This run uses the ASAP7 PDK with modified .lib files. The gates' delay, capacitance and power values were changed, so the results differ from those of the original ASAP7. The other PDK files (.lef, .gds, wire RC) are unchanged.

### src/rtl/i2s_receiver.sv
// i2s_receiver: I2S stereo capture into a clk-domain sample pair with decaying magnitude peaks
module i2s_receiver #(
    parameter int SAMPLE_W = 16,
    parameter int DECAY_SH = 4
) (
    input  logic                clk,
    input  logic                rst,
    input  logic                sclk,
    input  logic                lrck,
    input  logic                audio_sdout,
    input  logic                enable,
    input  logic                err_clr,
    input  logic                decay_tick,
    output logic [SAMPLE_W-1:0] sample_left,
    output logic [SAMPLE_W-1:0] sample_right,
    output logic                sample_valid,
    output logic [SAMPLE_W-2:0] peak_left,
    output logic [SAMPLE_W-2:0] peak_right,
    output logic                frame_err
);
    typedef enum logic [1:0] {IDLE, CAPTURE, HOLD} state_t;

    localparam logic [5:0] LAST = 6'(SAMPLE_W - 1);

    state_t state, state_nx;
    logic [1:0] sclk_sync, lrck_sync, sd_sync;
    logic sclk_q, lrck_prev;
    logic bit_ev, lr_chg, slot_start, shift_en, word_done, err_set;
    logic [5:0] cnt;
    logic [SAMPLE_W-1:0] shreg, word, pend_l;
    logic chan, left_pend;
    logic [SAMPLE_W-2:0] mag_l, mag_r, dec_l, dec_r, pk_l_nx, pk_r_nx;

    function automatic logic [SAMPLE_W-2:0] mag(input logic [SAMPLE_W-1:0] x);
        logic [SAMPLE_W-1:0] n;
        n = x[SAMPLE_W-1] ? -x : x;
        return n[SAMPLE_W-1] ? {(SAMPLE_W-1){1'b1}} : n[SAMPLE_W-2:0];
    endfunction

    assign bit_ev = sclk_sync[1] & ~sclk_q;
    assign lr_chg = lrck_sync[1] ^ lrck_prev;
    assign word   = {shreg[SAMPLE_W-2:0], sd_sync[1]};

    // state register
    always_ff @(posedge clk) begin
        if (rst) state <= IDLE;
        else     state <= state_nx;
    end

    // slot sequencing: an lrck change always opens a new slot, a change mid-word is a short slot
    always_comb begin
        state_nx   = state;
        slot_start = 1'b0;
        shift_en   = 1'b0;
        err_set    = 1'b0;
        if (!enable) begin
            state_nx = IDLE;
        end else if (bit_ev && lr_chg) begin
            slot_start = 1'b1;
            err_set    = state == CAPTURE;
            state_nx   = CAPTURE;
        end else if (bit_ev && state == CAPTURE) begin
            shift_en = 1'b1;
            state_nx = cnt == LAST ? HOLD : CAPTURE;
        end
        word_done = shift_en && cnt == LAST;
    end

    // input synchronizers and bit-event history
    always_ff @(posedge clk) begin
        if (rst) begin
            sclk_sync <= '0;
            lrck_sync <= '0;
            sd_sync   <= '0;
            sclk_q    <= 1'b0;
            lrck_prev <= 1'b0;
        end else begin
            sclk_sync <= {sclk_sync[0], sclk};
            lrck_sync <= {lrck_sync[0], lrck};
            sd_sync   <= {sd_sync[0], audio_sdout};
            sclk_q    <= sclk_sync[1];
            if (bit_ev) lrck_prev <= lrck_sync[1];
        end
    end

    // word assembly, left/right pairing and error flag
    always_ff @(posedge clk) begin
        if (rst) begin
            cnt          <= '0;
            shreg        <= '0;
            pend_l       <= '0;
            chan         <= 1'b0;
            left_pend    <= 1'b0;
            sample_left  <= '0;
            sample_right <= '0;
            sample_valid <= 1'b0;
            frame_err    <= 1'b0;
        end else begin
            sample_valid <= 1'b0;
            if (err_set)      frame_err <= 1'b1;
            else if (err_clr) frame_err <= 1'b0;
            if (!enable) begin
                cnt       <= '0;
                shreg     <= '0;
                pend_l    <= '0;
                left_pend <= 1'b0;
            end else if (slot_start) begin
                chan  <= lrck_sync[1];
                cnt   <= '0;
                shreg <= '0;
                if (err_set) left_pend <= 1'b0;
            end else if (shift_en) begin
                shreg <= word;
                cnt   <= cnt + 6'd1;
                if (word_done && !chan) begin
                    pend_l    <= word;
                    left_pend <= 1'b1;
                end else if (word_done && left_pend) begin
                    sample_left  <= pend_l;
                    sample_right <= word;
                    sample_valid <= 1'b1;
                    left_pend    <= 1'b0;
                end
            end else if (bit_ev && state == HOLD && cnt != 6'h3f) begin
                cnt <= cnt + 6'd1;
            end
        end
    end

    // candidate peaks: fresh magnitude versus the (optionally decayed) held peak
    always_comb begin
        mag_l   = sample_valid ? mag(sample_left) : '0;
        mag_r   = sample_valid ? mag(sample_right) : '0;
        dec_l   = decay_tick ? peak_left - (peak_left >> DECAY_SH) : peak_left;
        dec_r   = decay_tick ? peak_right - (peak_right >> DECAY_SH) : peak_right;
        pk_l_nx = mag_l > dec_l ? mag_l : dec_l;
        pk_r_nx = mag_r > dec_r ? mag_r : dec_r;
    end

    // peak registers hold while capture is disabled
    always_ff @(posedge clk) begin
        if (rst) begin
            peak_left  <= '0;
            peak_right <= '0;
        end else if (enable) begin
            peak_left  <= pk_l_nx;
            peak_right <= pk_r_nx;
        end
    end
endmodule
### config.mk
export PLATFORM = asap7
export DESIGN_NAME = i2s_receiver
export DESIGN_NICKNAME = d
export VERILOG_FILES = /design/src/rtl/i2s_receiver.sv
export SDC_FILE = /design/constraint.sdc
export NUM_CORES = 1
export LEC_CHECK = 0
export ABC_AREA = 1
export BUFFER_PORTS_ARGS = -buffer_cell BUFx2_ASAP7_75t_R
export CAP_MARGIN = 20
export CORE_UTILIZATION = 29
export CORNER = TC
export CTS_BUF_LIST = BUFx8_ASAP7_75t_R
export DETAILED_ROUTE_END_ITERATION = 8
export GPL_TIMING_DRIVEN = 0
export PLACE_DENSITY = 0.49
export RECOVER_POWER = 100
export SYNTH_ARGS = -nofsm -noshare
export SYNTH_HDL_FRONTEND = slang
export SYNTH_SLANG_ARGS = --single-unit
export TC_NLDM_LIB_FILES = /design/modified/asap7sc7p5t_AO_RVT_TT_nldm_211120.lib /design/modified/asap7sc7p5t_INVBUF_RVT_TT_nldm_220122.lib /design/modified/asap7sc7p5t_OA_RVT_TT_nldm_211120.lib /design/modified/asap7sc7p5t_SIMPLE_RVT_TT_nldm_211120.lib /design/modified/asap7sc7p5t_SEQ_RVT_TT_nldm_220123.lib
### constraint.sdc
# times in ps, capacitances in fF
create_clock -name clk -period 730 [get_ports clk]
set_input_delay 146 -clock clk [delete_from_list [all_inputs] [get_ports clk]]
set_output_delay 146 -clock clk [all_outputs]
set_load 2 [all_outputs]
### asap7_excerpts/config.mk
# Some lines of asap7/config.mk
# The design's config.mk overrides what is set with ?=.
export DONT_USE_CELLS          = *x1p*_ASAP7* *xp*_ASAP7*
export DONT_USE_CELLS          += SDF* ICG*
export IO_PLACER_H             ?= M4
export IO_PLACER_V             ?= M5
export MIN_ROUTING_LAYER       ?= M2
export MIN_CLK_ROUTING_LAYER   ?= M4
export MAX_ROUTING_LAYER       ?= M7
### asap7_excerpts/tech.lef
# Some lines of asap7/lef/asap7_tech_1x_201209.lef
LAYER M2
  TYPE ROUTING ;
  DIRECTION HORIZONTAL ;
  WIDTH 0.018 ;
  PITCH 0.045 0.036 ;
END M2
LAYER M3
  TYPE ROUTING ;
  DIRECTION VERTICAL ;
  PITCH 0.036 ;
  WIDTH 0.018 ;
END M3
LAYER M4
  TYPE ROUTING ;
  DIRECTION HORIZONTAL ;
  PITCH 0.048 ;
  WIDTH 0.024 ;
END M4
LAYER M5
  TYPE ROUTING ;
  DIRECTION VERTICAL ;
  PITCH 0.048 ;
  WIDTH 0.024 ;
END M5
LAYER M6
  TYPE ROUTING ;
  DIRECTION HORIZONTAL ;
  PITCH 0.064 ;
  WIDTH 0.032 ;
END M6
LAYER M7
  TYPE ROUTING ;
  DIRECTION VERTICAL ;
  PITCH 0.064 ;
  WIDTH 0.032 ;
  TYPE ROUTING ;
  DIRECTION VERTICAL ;
END M7
# Some lines of asap7/lef/asap7sc7p5t_28_R_1x_220121a.lef
SITE asap7sc7p5t
  CLASS CORE ;
  SIZE 0.054 BY 0.270 ;
END asap7sc7p5t
### asap7_excerpts/setRC.tcl
# Some lines of asap7/setRC.tcl
# kohm/um and fF/um, for estimates until the routed wires are extracted.
set_layer_rc -layer M2 -resistance 4.62311E-02 -capacitance 1.84542E-01
set_layer_rc -layer M3 -resistance 3.63251E-02 -capacitance 1.53955E-01
set_layer_rc -layer M4 -resistance 2.03083E-02 -capacitance 1.89434E-01
set_layer_rc -layer M5 -resistance 1.93005E-02 -capacitance 1.71593E-01
set_layer_rc -layer M6 -resistance 1.18619E-02 -capacitance 1.76146E-01
set_layer_rc -layer M7 -resistance 1.25311E-02 -capacitance 1.47030E-01
set_wire_rc -signal -resistance 3.23151E-02 -capacitance 1.73323E-01
set_wire_rc -clock -resistance 5.13971E-02 -capacitance 1.44549E-01
### asap7_excerpts/modified/cells.lib
/* Modified .lib (not the original ASAP7 values) */
/* An excerpt, not the whole library; the values are the modified ones that the flow read. Cells:
   for some kinds of gate, the type with the most total area after synthesis. Some cells of the
   worst setup path after synthesis are included. Some of that path's arcs have their delay table,
   with only the index points near the path's slews and loads. Of an arc's conditions, only those
   that set its delay on the path are kept. The other tables are samples, cut to their first index
   points. Units and nominal conditions, the same in each file, are given once. Other cells,
   attributes and tables are omitted. */
/* /design/modified/asap7sc7p5t_AO_RVT_TT_nldm_211120.lib (modified) */
library (asap7sc7p5t_AO_RVT_TT_nldm_211120) {
  delay_model : table_lookup;
  capacitive_load_unit (1,ff);
  leakage_power_unit : "1pW";
  time_unit : "1ps";
  voltage_unit : "1V";
  nom_voltage : 0.7;
  lu_table_template (delay_template_7x7_x1) {
    variable_1 : input_net_transition;
    variable_2 : total_output_net_capacitance;
  }
  power_lut_template (power_template_7x7_x1) {
    variable_1 : input_transition_time;
    variable_2 : total_output_net_capacitance;
  }
  cell (AOI21x1_ASAP7_75t_R) {
    area : 0.11664;
    leakage_power () {
      value : 55.862;
    }
    pin (Y) {
      direction : output;
      function : "(!A1 * !B) + (!A2 * !B)";
      timing () {
        related_pin : "A2";
        timing_sense : negative_unate;
        timing_type : combinational;
        cell_rise (delay_template_7x7_x1) {
          index_1 ("10, 20, 40");
          index_2 ("0.36, 0.72, 1.44, 2.88, 5.76");
          values ( \
            "11.0214, 12.5547, 15.6478, 21.7044, 33.7814", \
            "13.4666, 15.2456, 18.5433, 24.6426, 36.7143", \
            "16.9282, 19.0905, 23.0646, 30.0659, 42.4665" \
          );
        }
      }
      internal_power () {
        related_pin : "B";
        when : "(!A1 * !A2)";
        rise_power (power_template_7x7_x1) {
          index_1 ("5, 10, 20");
          index_2 ("0.36, 0.72");
          values ( \
            "0.360193, 0.365798", \
            "0.352035, 0.359006", \
            "0.351663, 0.351576" \
          );
        }
      }
    }
    pin (A1) {
      direction : input;
      capacitance : 0.878891;
      rise_capacitance : 0.868076;
      fall_capacitance : 0.878891;
    }
    pin (A2) {
      direction : input;
      capacitance : 0.760998;
      rise_capacitance : 0.760998;
      fall_capacitance : 0.760347;
    }
    pin (B) {
      direction : input;
      capacitance : 0.896152;
      rise_capacitance : 0.896152;
      fall_capacitance : 0.894596;
    }
  }
}
/* /design/modified/asap7sc7p5t_INVBUF_RVT_TT_nldm_220122.lib (modified) */
library (asap7sc7p5t_INVBUF_RVT_TT_nldm_211120) {
  lu_table_template (delay_template_7x7_x1) {
    variable_1 : input_net_transition;
    variable_2 : total_output_net_capacitance;
  }
  cell (BUFx12f_ASAP7_75t_R) {
    area : 0.26244;
    pin (Y) {
      direction : output;
      function : "A";
      timing () {
        related_pin : "A";
        timing_sense : positive_unate;
        timing_type : combinational;
        cell_fall (delay_template_7x7_x1) {
          index_1 ("10, 20, 40");
          index_2 ("5.76, 11.52, 23.04");
          values ( \
            "25.37, 28.6836, 34.2234", \
            "30.2715, 33.573, 39.0744", \
            "38.6243, 42.0349, 47.6883" \
          );
        }
      }
    }
    pin (A) {
      direction : input;
      capacitance : 2.24916;
      rise_capacitance : 2.24916;
      fall_capacitance : 2.24775;
    }
  }
  cell (BUFx2_ASAP7_75t_R) {
    area : 0.0729;
    leakage_power () {
      value : 54.5704;
    }
    pin (Y) {
      direction : output;
      function : "A";
    }
    pin (A) {
      direction : input;
      capacitance : 0.512908;
      rise_capacitance : 0.512908;
      fall_capacitance : 0.512861;
    }
  }
  cell (INVx1_ASAP7_75t_R) {
    area : 0.04374;
    leakage_power () {
      value : 19.4403;
    }
    pin (Y) {
      direction : output;
      function : "!A";
    }
    pin (A) {
      direction : input;
      capacitance : 0.619928;
      rise_capacitance : 0.619928;
      fall_capacitance : 0.619647;
    }
  }
  cell (INVx5_ASAP7_75t_R) {
    area : 0.10206;
    pin (Y) {
      direction : output;
      function : "!A";
      timing () {
        related_pin : "A";
        timing_sense : negative_unate;
        timing_type : combinational;
        cell_fall (delay_template_7x7_x1) {
          index_1 ("40, 80, 160");
          index_2 ("2.88, 5.76");
          values ( \
            "17.5908, 23.6913", \
            "22.7228, 31.1079", \
            "29.2127, 40.8606" \
          );
        }
      }
    }
    pin (A) {
      direction : input;
      capacitance : 2.90749;
      rise_capacitance : 2.90695;
      fall_capacitance : 2.90749;
    }
  }
}
/* /design/modified/asap7sc7p5t_OA_RVT_TT_nldm_211120.lib (modified) */
library (asap7sc7p5t_OA_RVT_TT_nldm_211120) {
  lu_table_template (delay_template_7x7_x1) {
    variable_1 : input_net_transition;
    variable_2 : total_output_net_capacitance;
  }
  cell (OA21x2_ASAP7_75t_R) {
    area : 0.10206;
    leakage_power () {
      value : 101.359;
    }
    pin (Y) {
      direction : output;
      function : "(A1 * B) + (A2 * B)";
    }
    pin (A1) {
      direction : input;
      capacitance : 0.493669;
      rise_capacitance : 0.486959;
      fall_capacitance : 0.493669;
    }
    pin (A2) {
      direction : input;
      capacitance : 0.520553;
      rise_capacitance : 0.519692;
      fall_capacitance : 0.520553;
    }
    pin (B) {
      direction : input;
      capacitance : 0.509662;
      rise_capacitance : 0.509662;
      fall_capacitance : 0.502949;
    }
  }
  cell (OAI21x1_ASAP7_75t_R) {
    area : 0.11664;
    pin (Y) {
      direction : output;
      function : "(!A1 * !A2) + (!B)";
      timing () {
        related_pin : "A2";
        timing_sense : negative_unate;
        timing_type : combinational;
        cell_fall (delay_template_7x7_x1) {
          index_1 ("20, 40");
          index_2 ("0.72, 1.44, 2.88");
          values ( \
            "16.3451, 19.8422, 26.243", \
            "20.6713, 24.8958, 32.304" \
          );
        }
      }
    }
    pin (A1) {
      direction : input;
      capacitance : 0.990036;
      rise_capacitance : 0.990036;
      fall_capacitance : 0.976375;
    }
    pin (A2) {
      direction : input;
      capacitance : 0.847722;
      rise_capacitance : 0.847722;
      fall_capacitance : 0.847656;
    }
    pin (B) {
      direction : input;
      capacitance : 1.11311;
      rise_capacitance : 1.11121;
      fall_capacitance : 1.11311;
    }
  }
}
/* /design/modified/asap7sc7p5t_SIMPLE_RVT_TT_nldm_211120.lib (modified) */
library (asap7sc7p5t_SIMPLE_RVT_TT_nldm_211120) {
  lu_table_template (delay_template_7x7_x1) {
    variable_1 : input_net_transition;
    variable_2 : total_output_net_capacitance;
  }
  power_lut_template (power_template_7x7_x1) {
    variable_1 : input_transition_time;
    variable_2 : total_output_net_capacitance;
  }
  cell (AND2x2_ASAP7_75t_R) {
    area : 0.08748;
    leakage_power () {
      value : 79.3866;
    }
    pin (Y) {
      direction : output;
      function : "(A * B)";
      timing () {
        related_pin : "A";
        timing_sense : positive_unate;
        timing_type : combinational;
        cell_rise (delay_template_7x7_x1) {
          index_1 ("5, 10, 20");
          index_2 ("1.44, 2.88, 5.76");
          values ( \
            "28.0589, 33.2329, 42.2223", \
            "29.8079, 34.9664, 43.9904", \
            "33.1414, 38.291, 47.292" \
          );
        }
      }
    }
    pin (A) {
      direction : input;
      capacitance : 0.512326;
      rise_capacitance : 0.512326;
      fall_capacitance : 0.498309;
    }
    pin (B) {
      direction : input;
      capacitance : 0.557901;
      rise_capacitance : 0.557586;
      fall_capacitance : 0.557901;
    }
  }
  cell (FAx1_ASAP7_75t_R) {
    area : 0.20412;
    leakage_power () {
      value : 103.973;
    }
    pin (CON) {
      direction : output;
      function : "(!A * !B) + (!A * !CI) + (!B * !CI)";
      timing () {
        related_pin : "CI";
        timing_sense : negative_unate;
        timing_type : combinational;
        when : "(A * !B)";
        cell_fall (delay_template_7x7_x1) {
          index_1 ("20, 40");
          index_2 ("0.72, 1.44, 2.88");
          values ( \
            "25.684, 31.5508, 43.0985", \
            "33.2406, 40.3633, 51.9028" \
          );
        }
      }
    }
    pin (SN) {
      direction : output;
      function : "(A * B * !CI) + (A * !B * CI) + (!A * B * CI) + (!A * !B * !CI)";
    }
    pin (A) {
      direction : input;
      capacitance : 1.90004;
      rise_capacitance : 1.89622;
      fall_capacitance : 1.90004;
    }
    pin (B) {
      direction : input;
      capacitance : 2.07658;
      rise_capacitance : 2.07569;
      fall_capacitance : 2.07658;
    }
    pin (CI) {
      direction : input;
      capacitance : 1.55424;
      rise_capacitance : 1.55199;
      fall_capacitance : 1.55424;
    }
  }
  cell (NAND2x1_ASAP7_75t_R) {
    area : 0.08748;
    leakage_power () {
      value : 58.3907;
    }
    pin (Y) {
      direction : output;
      function : "(!A) + (!B)";
      timing () {
        related_pin : "B";
        timing_sense : negative_unate;
        timing_type : combinational;
        cell_fall (delay_template_7x7_x1) {
          index_1 ("20, 40, 80, 160");
          index_2 ("0.72, 1.44, 2.88, 5.76, 11.52");
          values ( \
            "13.0762, 16.7793, 22.7145, 33.2616, 54.2444", \
            "16.5167, 21.631, 29.6539, 41.926, 63.1488", \
            "20.4558, 27.3765, 38.4261, 55.1054, 80.3944", \
            "24.6659, 34.0744, 49.2355, 72.0742, 105.548" \
          );
        }
      }
      internal_power () {
        related_pin : "B";
        rise_power (power_template_7x7_x1) {
          index_1 ("5, 10");
          index_2 ("0.72, 1.44, 2.88");
          values ( \
            "0.191956, 0.199592, 0.205776", \
            "0.184404, 0.190387, 0.197307" \
          );
        }
      }
    }
    pin (A) {
      direction : input;
      capacitance : 0.802048;
      rise_capacitance : 0.802048;
      fall_capacitance : 0.772717;
    }
    pin (B) {
      direction : input;
      capacitance : 0.802168;
      rise_capacitance : 0.800963;
      fall_capacitance : 0.802168;
    }
  }
  cell (NOR2x1_ASAP7_75t_R) {
    area : 0.08748;
    leakage_power () {
      value : 41.852;
    }
    pin (Y) {
      direction : output;
      function : "(!A * !B)";
    }
    pin (A) {
      direction : input;
      capacitance : 0.801088;
      rise_capacitance : 0.770994;
      fall_capacitance : 0.801088;
    }
    pin (B) {
      direction : input;
      capacitance : 0.813744;
      rise_capacitance : 0.813744;
      fall_capacitance : 0.811768;
    }
  }
  cell (NOR3x1_ASAP7_75t_R) {
    area : 0.16038;
    pin (Y) {
      direction : output;
      function : "(!A * !B * !C)";
      timing () {
        related_pin : "B";
        timing_sense : negative_unate;
        timing_type : combinational;
        cell_fall (delay_template_7x7_x1) {
          index_1 ("20, 40");
          index_2 ("0.72, 1.44");
          values ( \
            "19.4485, 22.7512", \
            "25.8465, 30.0893" \
          );
        }
      }
    }
    pin (A) {
      direction : input;
      capacitance : 1.05267;
      rise_capacitance : 1.05267;
      fall_capacitance : 1.05021;
    }
    pin (B) {
      direction : input;
      capacitance : 1.02257;
      rise_capacitance : 0.981576;
      fall_capacitance : 1.02257;
    }
    pin (C) {
      direction : input;
      capacitance : 0.98816;
      rise_capacitance : 0.94284;
      fall_capacitance : 0.98816;
    }
  }
  cell (OR3x1_ASAP7_75t_R) {
    area : 0.08748;
    leakage_power () {
      value : 72.1141;
    }
    pin (Y) {
      direction : output;
      function : "(A) + (B) + (C)";
      timing () {
        related_pin : "A";
        timing_sense : positive_unate;
        timing_type : combinational;
        cell_rise (delay_template_7x7_x1) {
          index_1 ("5, 10, 20");
          index_2 ("0.72, 1.44");
          values ( \
            "19.2918, 23.7292", \
            "21.7216, 26.1506", \
            "25.8903, 30.3301" \
          );
        }
      }
    }
    pin (A) {
      direction : input;
      capacitance : 0.556018;
      rise_capacitance : 0.556018;
      fall_capacitance : 0.554047;
    }
    pin (B) {
      direction : input;
      capacitance : 0.519878;
      rise_capacitance : 0.509238;
      fall_capacitance : 0.519878;
    }
    pin (C) {
      direction : input;
      capacitance : 0.520147;
      rise_capacitance : 0.508515;
      fall_capacitance : 0.520147;
    }
  }
  cell (XOR2x2_ASAP7_75t_R) {
    area : 0.16038;
    leakage_power () {
      value : 174.685;
    }
    pin (Y) {
      direction : output;
      function : "(A * !B) + (!A * B)";
      timing () {
        related_pin : "B";
        timing_sense : negative_unate;
        timing_type : combinational;
        when : "A";
        cell_rise (delay_template_7x7_x1) {
          index_1 ("20, 40");
          index_2 ("1.44, 2.88, 5.76");
          values ( \
            "42.6455, 46.9283, 54.2837", \
            "49.2857, 53.6429, 60.9936" \
          );
        }
      }
    }
    pin (A) {
      direction : input;
      capacitance : 0.801128;
      rise_capacitance : 0.730058;
      fall_capacitance : 0.801128;
    }
    pin (B) {
      direction : input;
      capacitance : 0.845667;
      rise_capacitance : 0.845667;
      fall_capacitance : 0.838973;
    }
  }
}
/* /design/modified/asap7sc7p5t_SEQ_RVT_TT_nldm_220123.lib (modified) */
library (asap7sc7p5t_SEQ_RVT_TT_nldm_220123) {
  lu_table_template (delay_template_7x7) {
    variable_1 : input_net_transition;
    variable_2 : total_output_net_capacitance;
  }
  power_lut_template (passive_power_template_7x1) {
    variable_1 : input_transition_time;
  }
  cell (DFFHQNx1_ASAP7_75t_R) {
    area : 0.2916;
    leakage_power () {
      value : 130.95;
    }
    pin (QN) {
      direction : output;
      function : "IQN";
      timing () {
        related_pin : "CLK";
        timing_sense : non_unate;
        timing_type : rising_edge;
        cell_fall (delay_template_7x7) {
          index_1 ("5, 10");
          index_2 ("2.88, 5.76");
          values ( \
            "73.6811, 89.214", \
            "75.8539, 91.3873" \
          );
        }
      }
    }
    pin (CLK) {
      direction : input;
      capacitance : 0.351305;
      rise_capacitance : 0.351106;
      fall_capacitance : 0.351305;
      internal_power () {
        when : "(!D * !QN)";
        fall_power (passive_power_template_7x1) {
          index_1 ("5, 10, 20");
          values ( \
            "0.568099, 0.564701, 0.558861" \
          );
        }
      }
    }
    pin (D) {
      direction : input;
      capacitance : 0.413528;
      rise_capacitance : 0.413528;
      fall_capacitance : 0.411222;
    }
    ff (IQN,IQNN) {
      clocked_on : "CLK";
      next_state : "!D";
    }
  }
}
Results with the modified .lib:
* Word level (Yosys, flattened, before mapping) *
Index checks and enable logic that the tools add are counted.

cells by class
  bitwise logic cells = 7
  $add $sub $neg = 5
  $mul = 0
  divide/modulo/power cells = 0
  reductions and logical operators = 21
  equal/unequal tests = 5
  multiplexer cells = 30
  $lt $le $gt $ge = 2
  shift-type cells = 0

operators by type and width
  cell                 number
  $mux 15              8
  $mux 16              2
  $neg 16->16          2
  $gt 15x15->1         2
  $sub 15x11->15       2
  $mux 1               17
  $mux 6               2
  $reduce_bool 2->1    4
  $logic_and 1x1->1    7
  $add 6x1->6 const B  1
  $eq 6x4->1 const B   1
  $ne 6x6->1 const B   1
  $reduce_and 3->1     2
  $reduce_or 3->1      2
  $not 1->1            5
  $reduce_and 5->1     1
  $reduce_or 5->1      1
  $reduce_bool 3->1    1
  $eq 2x1->1 const B   1
  $eq 2x2->1 const B   1
  $mux 2               1
  $ne 2x1->1 const B   1
  $reduce_and 2->1     1
  $reduce_or 2->1      1
  3 further kinds      3

word-level totals
  memory bits (read-only) = 0
  memory bits (writable) = 0
  output and inout port bits = 64
  input port bits = 8
  word-level logic and storage cells = 88
  latch bits = 0
  bits in registers = 113
  memories kept = 0

* Logic depth before layout (Yosys ltp) *
  depth after elaboration = 12
  depth in mapped cells = 23
  gate-level depth less buffers = 22

* Worst setup path before layout *
OpenSTA, ideal clock, no wires.

  path kind = register to register
  start point = register peak_right[4]
  end point = register peak_right[11]
  data required time = 703.6 ps
  cell stages (with the launch flop) = 21
  setup time = 26.4 ps
  period minus slack after synthesis = 697.2 ps
  arrival = 670.9 ps
  slack = 32.8 ps
  buffers on the path = 1
  cell sequence = DFFHQNx1 > INVx2 > NAND2x1 > INVx1 > FAx1 > NAND2x1 > AOI21x1 > AOI21x1 > OAI21x1 > AOI21x1 > NOR2x2 > XOR2x2 > AOI21x1 > NAND2x1 > NOR3x1 > AOI21x1 > INVx5 > BUFx12f > NAND2x1 > NAND2x1 > AOI21x1

between the ends
  word-level cells in the longest chain between the ends = 4

RTL lines
  element                 RTL line  RTL
  from (decl)             18        output logic [SAMPLE_W-2:0] peak_right,
  from (signal assigned)  147       peak_right <= pk_r_nx;
  $sub 15x11->15          135       dec_r = decay_tick ? peak_right - (peak_right >> DECAY_SH) : peak_right;
  $mux 15 *               135
  $gt 15x15->1            137       pk_r_nx = mag_r > dec_r ? mag_r : dec_r;
  $mux 15 *               137

Every way passes the cells marked *; elsewhere a longest branch is shown, timed or not.
A chain may end at the register's enable or synchronous reset.

* Worst setup path after layout *
  start point = register peak_left[5]
  end point = register peak_left[6]

between the ends
  word-level cells in the longest chain between the ends = 4

RTL lines
  element                 RTL line  RTL
  from (decl)             17        output logic [SAMPLE_W-2:0] peak_left,
  from (signal assigned)  146       peak_left <= pk_l_nx;
  $sub 15x11->15          134       dec_l = decay_tick ? peak_left - (peak_left >> DECAY_SH) : peak_left;
  $mux 15 *               134
  $gt 15x15->1            136       pk_l_nx = mag_l > dec_l ? mag_l : dec_l;
  $mux 15 *               136

Marks and branches as above.

* The excerpt's cells in the synthesized netlist *
cells by type
  library cell      number  total area (um2)
  DFFHQNx1          113     32.951
  AOI21x1           191     22.278
  NAND2x1           177     15.484
  NOR2x1            111     9.710
  XOR2x2            51      8.179
  OA21x2            80      8.165
  INVx1             167     7.305
  BUFx2             69      5.030
  OAI21x1           25      2.916
  AND2x2            18      1.575
  NOR3x1            6       0.962
  OR3x1             8       0.700
  BUFx12f           2       0.525
  FAx1              2       0.408
  INVx5             1       0.102
  other types (28)  265     30.574
  total             1,286   146.864

* Slew, load and delay along the worst setup path after synthesis *
OpenSTA, ideal clock, no wires.

start of the path
  path kind = register to register
  launch clock arrival = 0.0 ps

arcs
  library cell  timing arc  edge in and out  slew at the input (ps)  fanout  output load (fF)  arc delay (ps)  output arrival (ps)
  DFFHQNx1      CLK -> QN   rise -> fall     0.0                     5       5.16              83.8            83.8
  INVx2         A -> Y      fall -> rise     61.7                    5       5.22              47.4            131.2
  NAND2x1       B -> Y      rise -> fall     55.6                    4       3.36              35.4            166.6
  INVx1         A -> Y      fall -> rise     43.3                    1       1.55              32.9            199.5
  FAx1          CI -> CON   rise -> fall     37.6                    3       2.55              48.2            247.7
  NAND2x1       A -> Y      fall -> rise     72.3                    1       0.76              35.8            283.5
  AOI21x1       A2 -> Y     rise -> fall     35.9                    4       3.66              25.2            308.7
  AOI21x1       A2 -> Y     fall -> rise     33.5                    2       2.17              25.0            333.7
  OAI21x1       A2 -> Y     rise -> fall     31.5                    1       0.76              19.0            352.8
  AOI21x1       A2 -> Y     fall -> rise     23.7                    3       4.12              30.9            383.7
  NOR2x2        B -> Y      rise -> fall     46.7                    4       3.43              27.9            411.6
  XOR2x2        B -> Y      fall -> rise     33.5                    1       0.90              45.5            457.1
  AOI21x1       B -> Y      rise -> fall     12.4                    2       1.65              12.4            469.5
  NAND2x1       A -> Y      fall -> rise     21.2                    1       0.98              22.0            491.5
  NOR3x1        B -> Y      rise -> fall     23.1                    1       0.89              21.3            512.8
  AOI21x1       B -> Y      fall -> rise     25.4                    6       6.95              44.6            557.4
  INVx5         A -> Y      rise -> fall     72.2                    5       5.46              28.8            586.2
  BUFx12f       A -> Y      fall -> fall     33.3                    10      14.78             40.8            627.0
  NAND2x1       B -> Y      fall -> rise     20.9                    1       0.80              17.8            644.8
  NAND2x1       B -> Y      rise -> fall     21.6                    1       0.76              13.6            658.3
  AOI21x1       A2 -> Y     fall -> rise     15.3                    1       0.41              12.6            670.9

at the end point
  arrival = 670.9 ps
  data required time = 703.6 ps
  slack = 32.7 ps

Results with the modified .lib:
==> impl_metrics.toml <==
[routing]
wl_per_cell_um = 2.08
routed_via_density = 6.40
dr.pass1.iters = 4
via_count = 9974
route.detailed.drc = 0
finalWirelength_um = 3240
drt-initial-drc-count = 109
antenna_left = 0

[cells_and_area]
fillCellCount = 2524
drive_gt1_share_pct = 33.8
syn2layout_area_growth_pct = 8.87
multi_input_area_um2 = 95.5
diodes = 0
fin_nets = 1389
seqCellArea_um2 = 33.0

[die]
die_x_um = 24.5
dieHeight_um = 24.5
start_util_pct = 29.2
dieArea_um2 = 600
ios = 72
core_um2 = 503
rows = 83

[timing]
fmax_ghz = 1.47
fin_crit_ps = 682
fin_crit_sh_pct = 93.4
relSlewSlack_pct = 64.9
setup_ws_ps = 48.1
tightest_slew_ps = 112
hold_viol_final = 0
report.final.slew_viol_count = 0
fin_skew_ps = 5.96
rsz0062_at_grt = "no"
finalSetupViolCount = 0

[synth]
yosysTopAreaCellShare_pct = 22.4
synthCells = 1286
ys_types = 43
synth-seq-area-share_pct = 22.4
yosys_most_used_dff = "DFFHQNx1"
async_reset_ff_share_pct = 0
ys_warn_count = 1
yosys.area.top_type = "DFFHQNx1"
ys_top_cells_by_count = "AOI21x1, NAND2x1, INVx1"
synth.most_common_cell = "AOI21x1"
ys_ff_latch = 113
synth_area_leaders = "DFFHQNx1, AOI21x1, NAND2x1"
synthesis.area_um2 = 147
synth.avg_cell_area_um2 = 0.114
synthesis.nets = 1296

[setup_path]
endpoint = "peak_left[6]$_SDFFE_PP0P_"
path_common_cell = "NAND2x1"
reg2reg_to = "peak_left[6]$_SDFFE_PP0P_"
reg2regPathDepth = 18
crit_path_start = "peak_left[5]$_SDFFE_PP0P_"
crit_required_ps = 807
r2r_slack_ps = 48
r2r-start = "peak_left[5]$_SDFFE_PP0P_"
crit_chain = "INVx2 -> FAx1 -> NAND2x1 -> AOI21x1 -> NAND2x1 -> NAND2x1 -> XOR2x2 -> AOI21x1 -> XOR2x2 -> NOR2x1 -> NAND2x1 -> NOR2x1 -> NAND2x1 -> OAI21x1 -> BUFx4f -> NAND2x1 -> NAND2x1 -> AOI21x1"
criticalPathCategory = "flip-flop to flip-flop"
arrival_ps = 759
critPathMaxFanout = 10
start_kind = "flip-flop"
cp_slowest_cell = "DFFHQNx1"
critical_path.max_stage_delay_ps = 94
critPathCaptureType = "flip-flop"

[global_routing]
overflow = 0
grt_use_m4_pct = 1.55
first_global_vias = 9197
grt.busiest_layer = "M2"
grt_max_degree = 17
grt_util_m3_pct = 13.8
gr-usage-all-layers_pct = 6.73
grt_pass1_wl_um = 4980
grt_util_m2_pct = 15.6

[clock_tree]
hold_buffers = 0
clkSlewWorstSetupHoldPaths_ps = 20
root_buffer = "BUFx8"
clockBufferDepth = 2
numClockSinks = 113
htree_levels = 4
cts_buffers = 17
cts_tree = "done"
clk_latency_ps = 93

[pwr]
p_leak_nw = 81.7
power_density_nw_per_um2 = 8120
p_total_mw = 1.30
ir_drop_mv = 2.37

[placement]
port_buffers = 68
post-dp-hpwl_um = 2750
pre_cts_ws_ps = -39.5
place.gp.congestion = 0.547

[min_path]
hold_path_class = "flip-flop to flip-flop"

[status]
status = "finished, final reports clean"

[flow_run]
drv_cap = 0
-- per-stage QoR --
step / hold WS, ps / cells / utilization, % / cell area [um2] / TNS [ps]
after floorplan: 60.2 / 1286 / - / 147 / 0
after global placement: 61.3 / 1520 / 31.1 / 157 / -407
after detailed placement: 61.7 / 1520 / 31.1 / 157 / -379
after CTS: 61.9 / 1556 / 32.0 / 161 / 0
after global routing: 63.8 / 1558 / 31.8 / 160 / 0
final: 61.6 / 1558 / 31.8 / 160 / 0
-- report_power, final --
group          switching (mW)  internal (mW)  total, mW
registers              0.0147          0.206      0.221
logic                   0.438          0.428      0.866
clock network          0.0735          0.138      0.212
total                   0.526          0.772       1.30
-- cells in the final DEF, fill, tap and decap left out, types with 4 or more instances in the layout --
cell type,count
AND2x2,18
AND3x1,11
AO21x1,57
AOI211x1,4
AOI21x1,191
BUFx2,150
BUFx3,6
BUFx8,17
DFFHQNx1,112
INVx1,180
INVx2,27
INVx3,6
INVx4,7
NAND2x1,183
NAND2x2,15
NAND3x1,15
NOR2x1,111
NOR2x2,16
NOR3x1,6
OA211x2,34
OA21x2,80
OAI21x1,25
OR2x2,5
OR3x1,8
XNOR2x1,5
XNOR2x2,19
XOR2x1,6
XOR2x2,51
-- worst min-delay path by stage --
stage | start | cells after the start | slack, ps | to
2_1_floorplan | sd_sync[0]$_SDFF_PP0_ | 1 | 60 | sd_sync[1]$_SDFF_PP0_
3_3_place_gp | sd_sync[0]$_SDFF_PP0_ | 1 | 61 | sd_sync[1]$_SDFF_PP0_
3_5_place_dp | sclk_sync[0]$_SDFF_PP0_ | 1 | 62 | sclk_sync[1]$_SDFF_PP0_
4_1_cts | sclk_sync[0]$_SDFF_PP0_ | 1 | 62 | sclk_sync[1]$_SDFF_PP0_
5_1_grt | sclk_sync[0]$_SDFF_PP0_ | 1 | 64 | sclk_sync[1]$_SDFF_PP0_
6_report | sd_sync[0]$_SDFF_PP0_ | 1 | 62 | sd_sync[1]$_SDFF_PP0_
-- area by class of cell --
cell class | count | area share, %
Tap cell | 166 | 3.03
Buffer | 89 | 4.38
Inverter | 211 | 6.28
Multi-Input combinational cell | 873 | 59.7
Sequential cell | 113 | 20.6
Clock buffer | 17 | 1.86
Timing Repair Buffer | 74 | 3.41
Clock inverter | 15 | 0.711
-- cell families after synthesis --
kind of cell	Yosys count	synth area share, %
buf+inv	300	12.3
xor+xnor	81	8.95
fa+ha+maj	4	0.457
compound gates	396	29.8
simple gates	392	26.1
flops	113	22.4
-- critical path, delay by kind of cell (launching register included) --
family          cells  cell delay [ps]
compound gates      4               99
xor+xnor            2               91
fa+ha+maj           1               68
buf+inv             2              108
flops               1               94
simple gates        9              202
-- routing by layer --
layer | wire [um] | vias to the layer above
M7 | 0 | -
M6 | 0 | 0
M5 | 70 | 0
M4 | 132 | 62
M3 | 1620 | 253
M2 | 1420 | 5439
M1 | - | 4220
-- sequential cells by signal (all words and copies together), names as in the netlist --
| name | count |
|---|---|
| peak_left | 15 |
| frame_err | 1 |
| lrck_prev | 1 |
| lrck_sync | 2 |
| left_pend | 1 |
| sclk_sync | 2 |
| sample_left | 16 |
| state | 2 |
| sclk_q | 1 |
| shreg | 15 |
| cnt | 6 |
| peak_right | 15 |
| pend_l | 16 |
| chan | 1 |
| sample_right | 16 |
| sd_sync | 2 |
| sample_valid | 1 |
-- repair_timing --
action,CTS,global route
pin swaps,1,1
setup buffers,4,2
setup endpoints to repair,20,20
resized for setup,3,0
No activity file was read; power rests on OpenSTA's default activity.
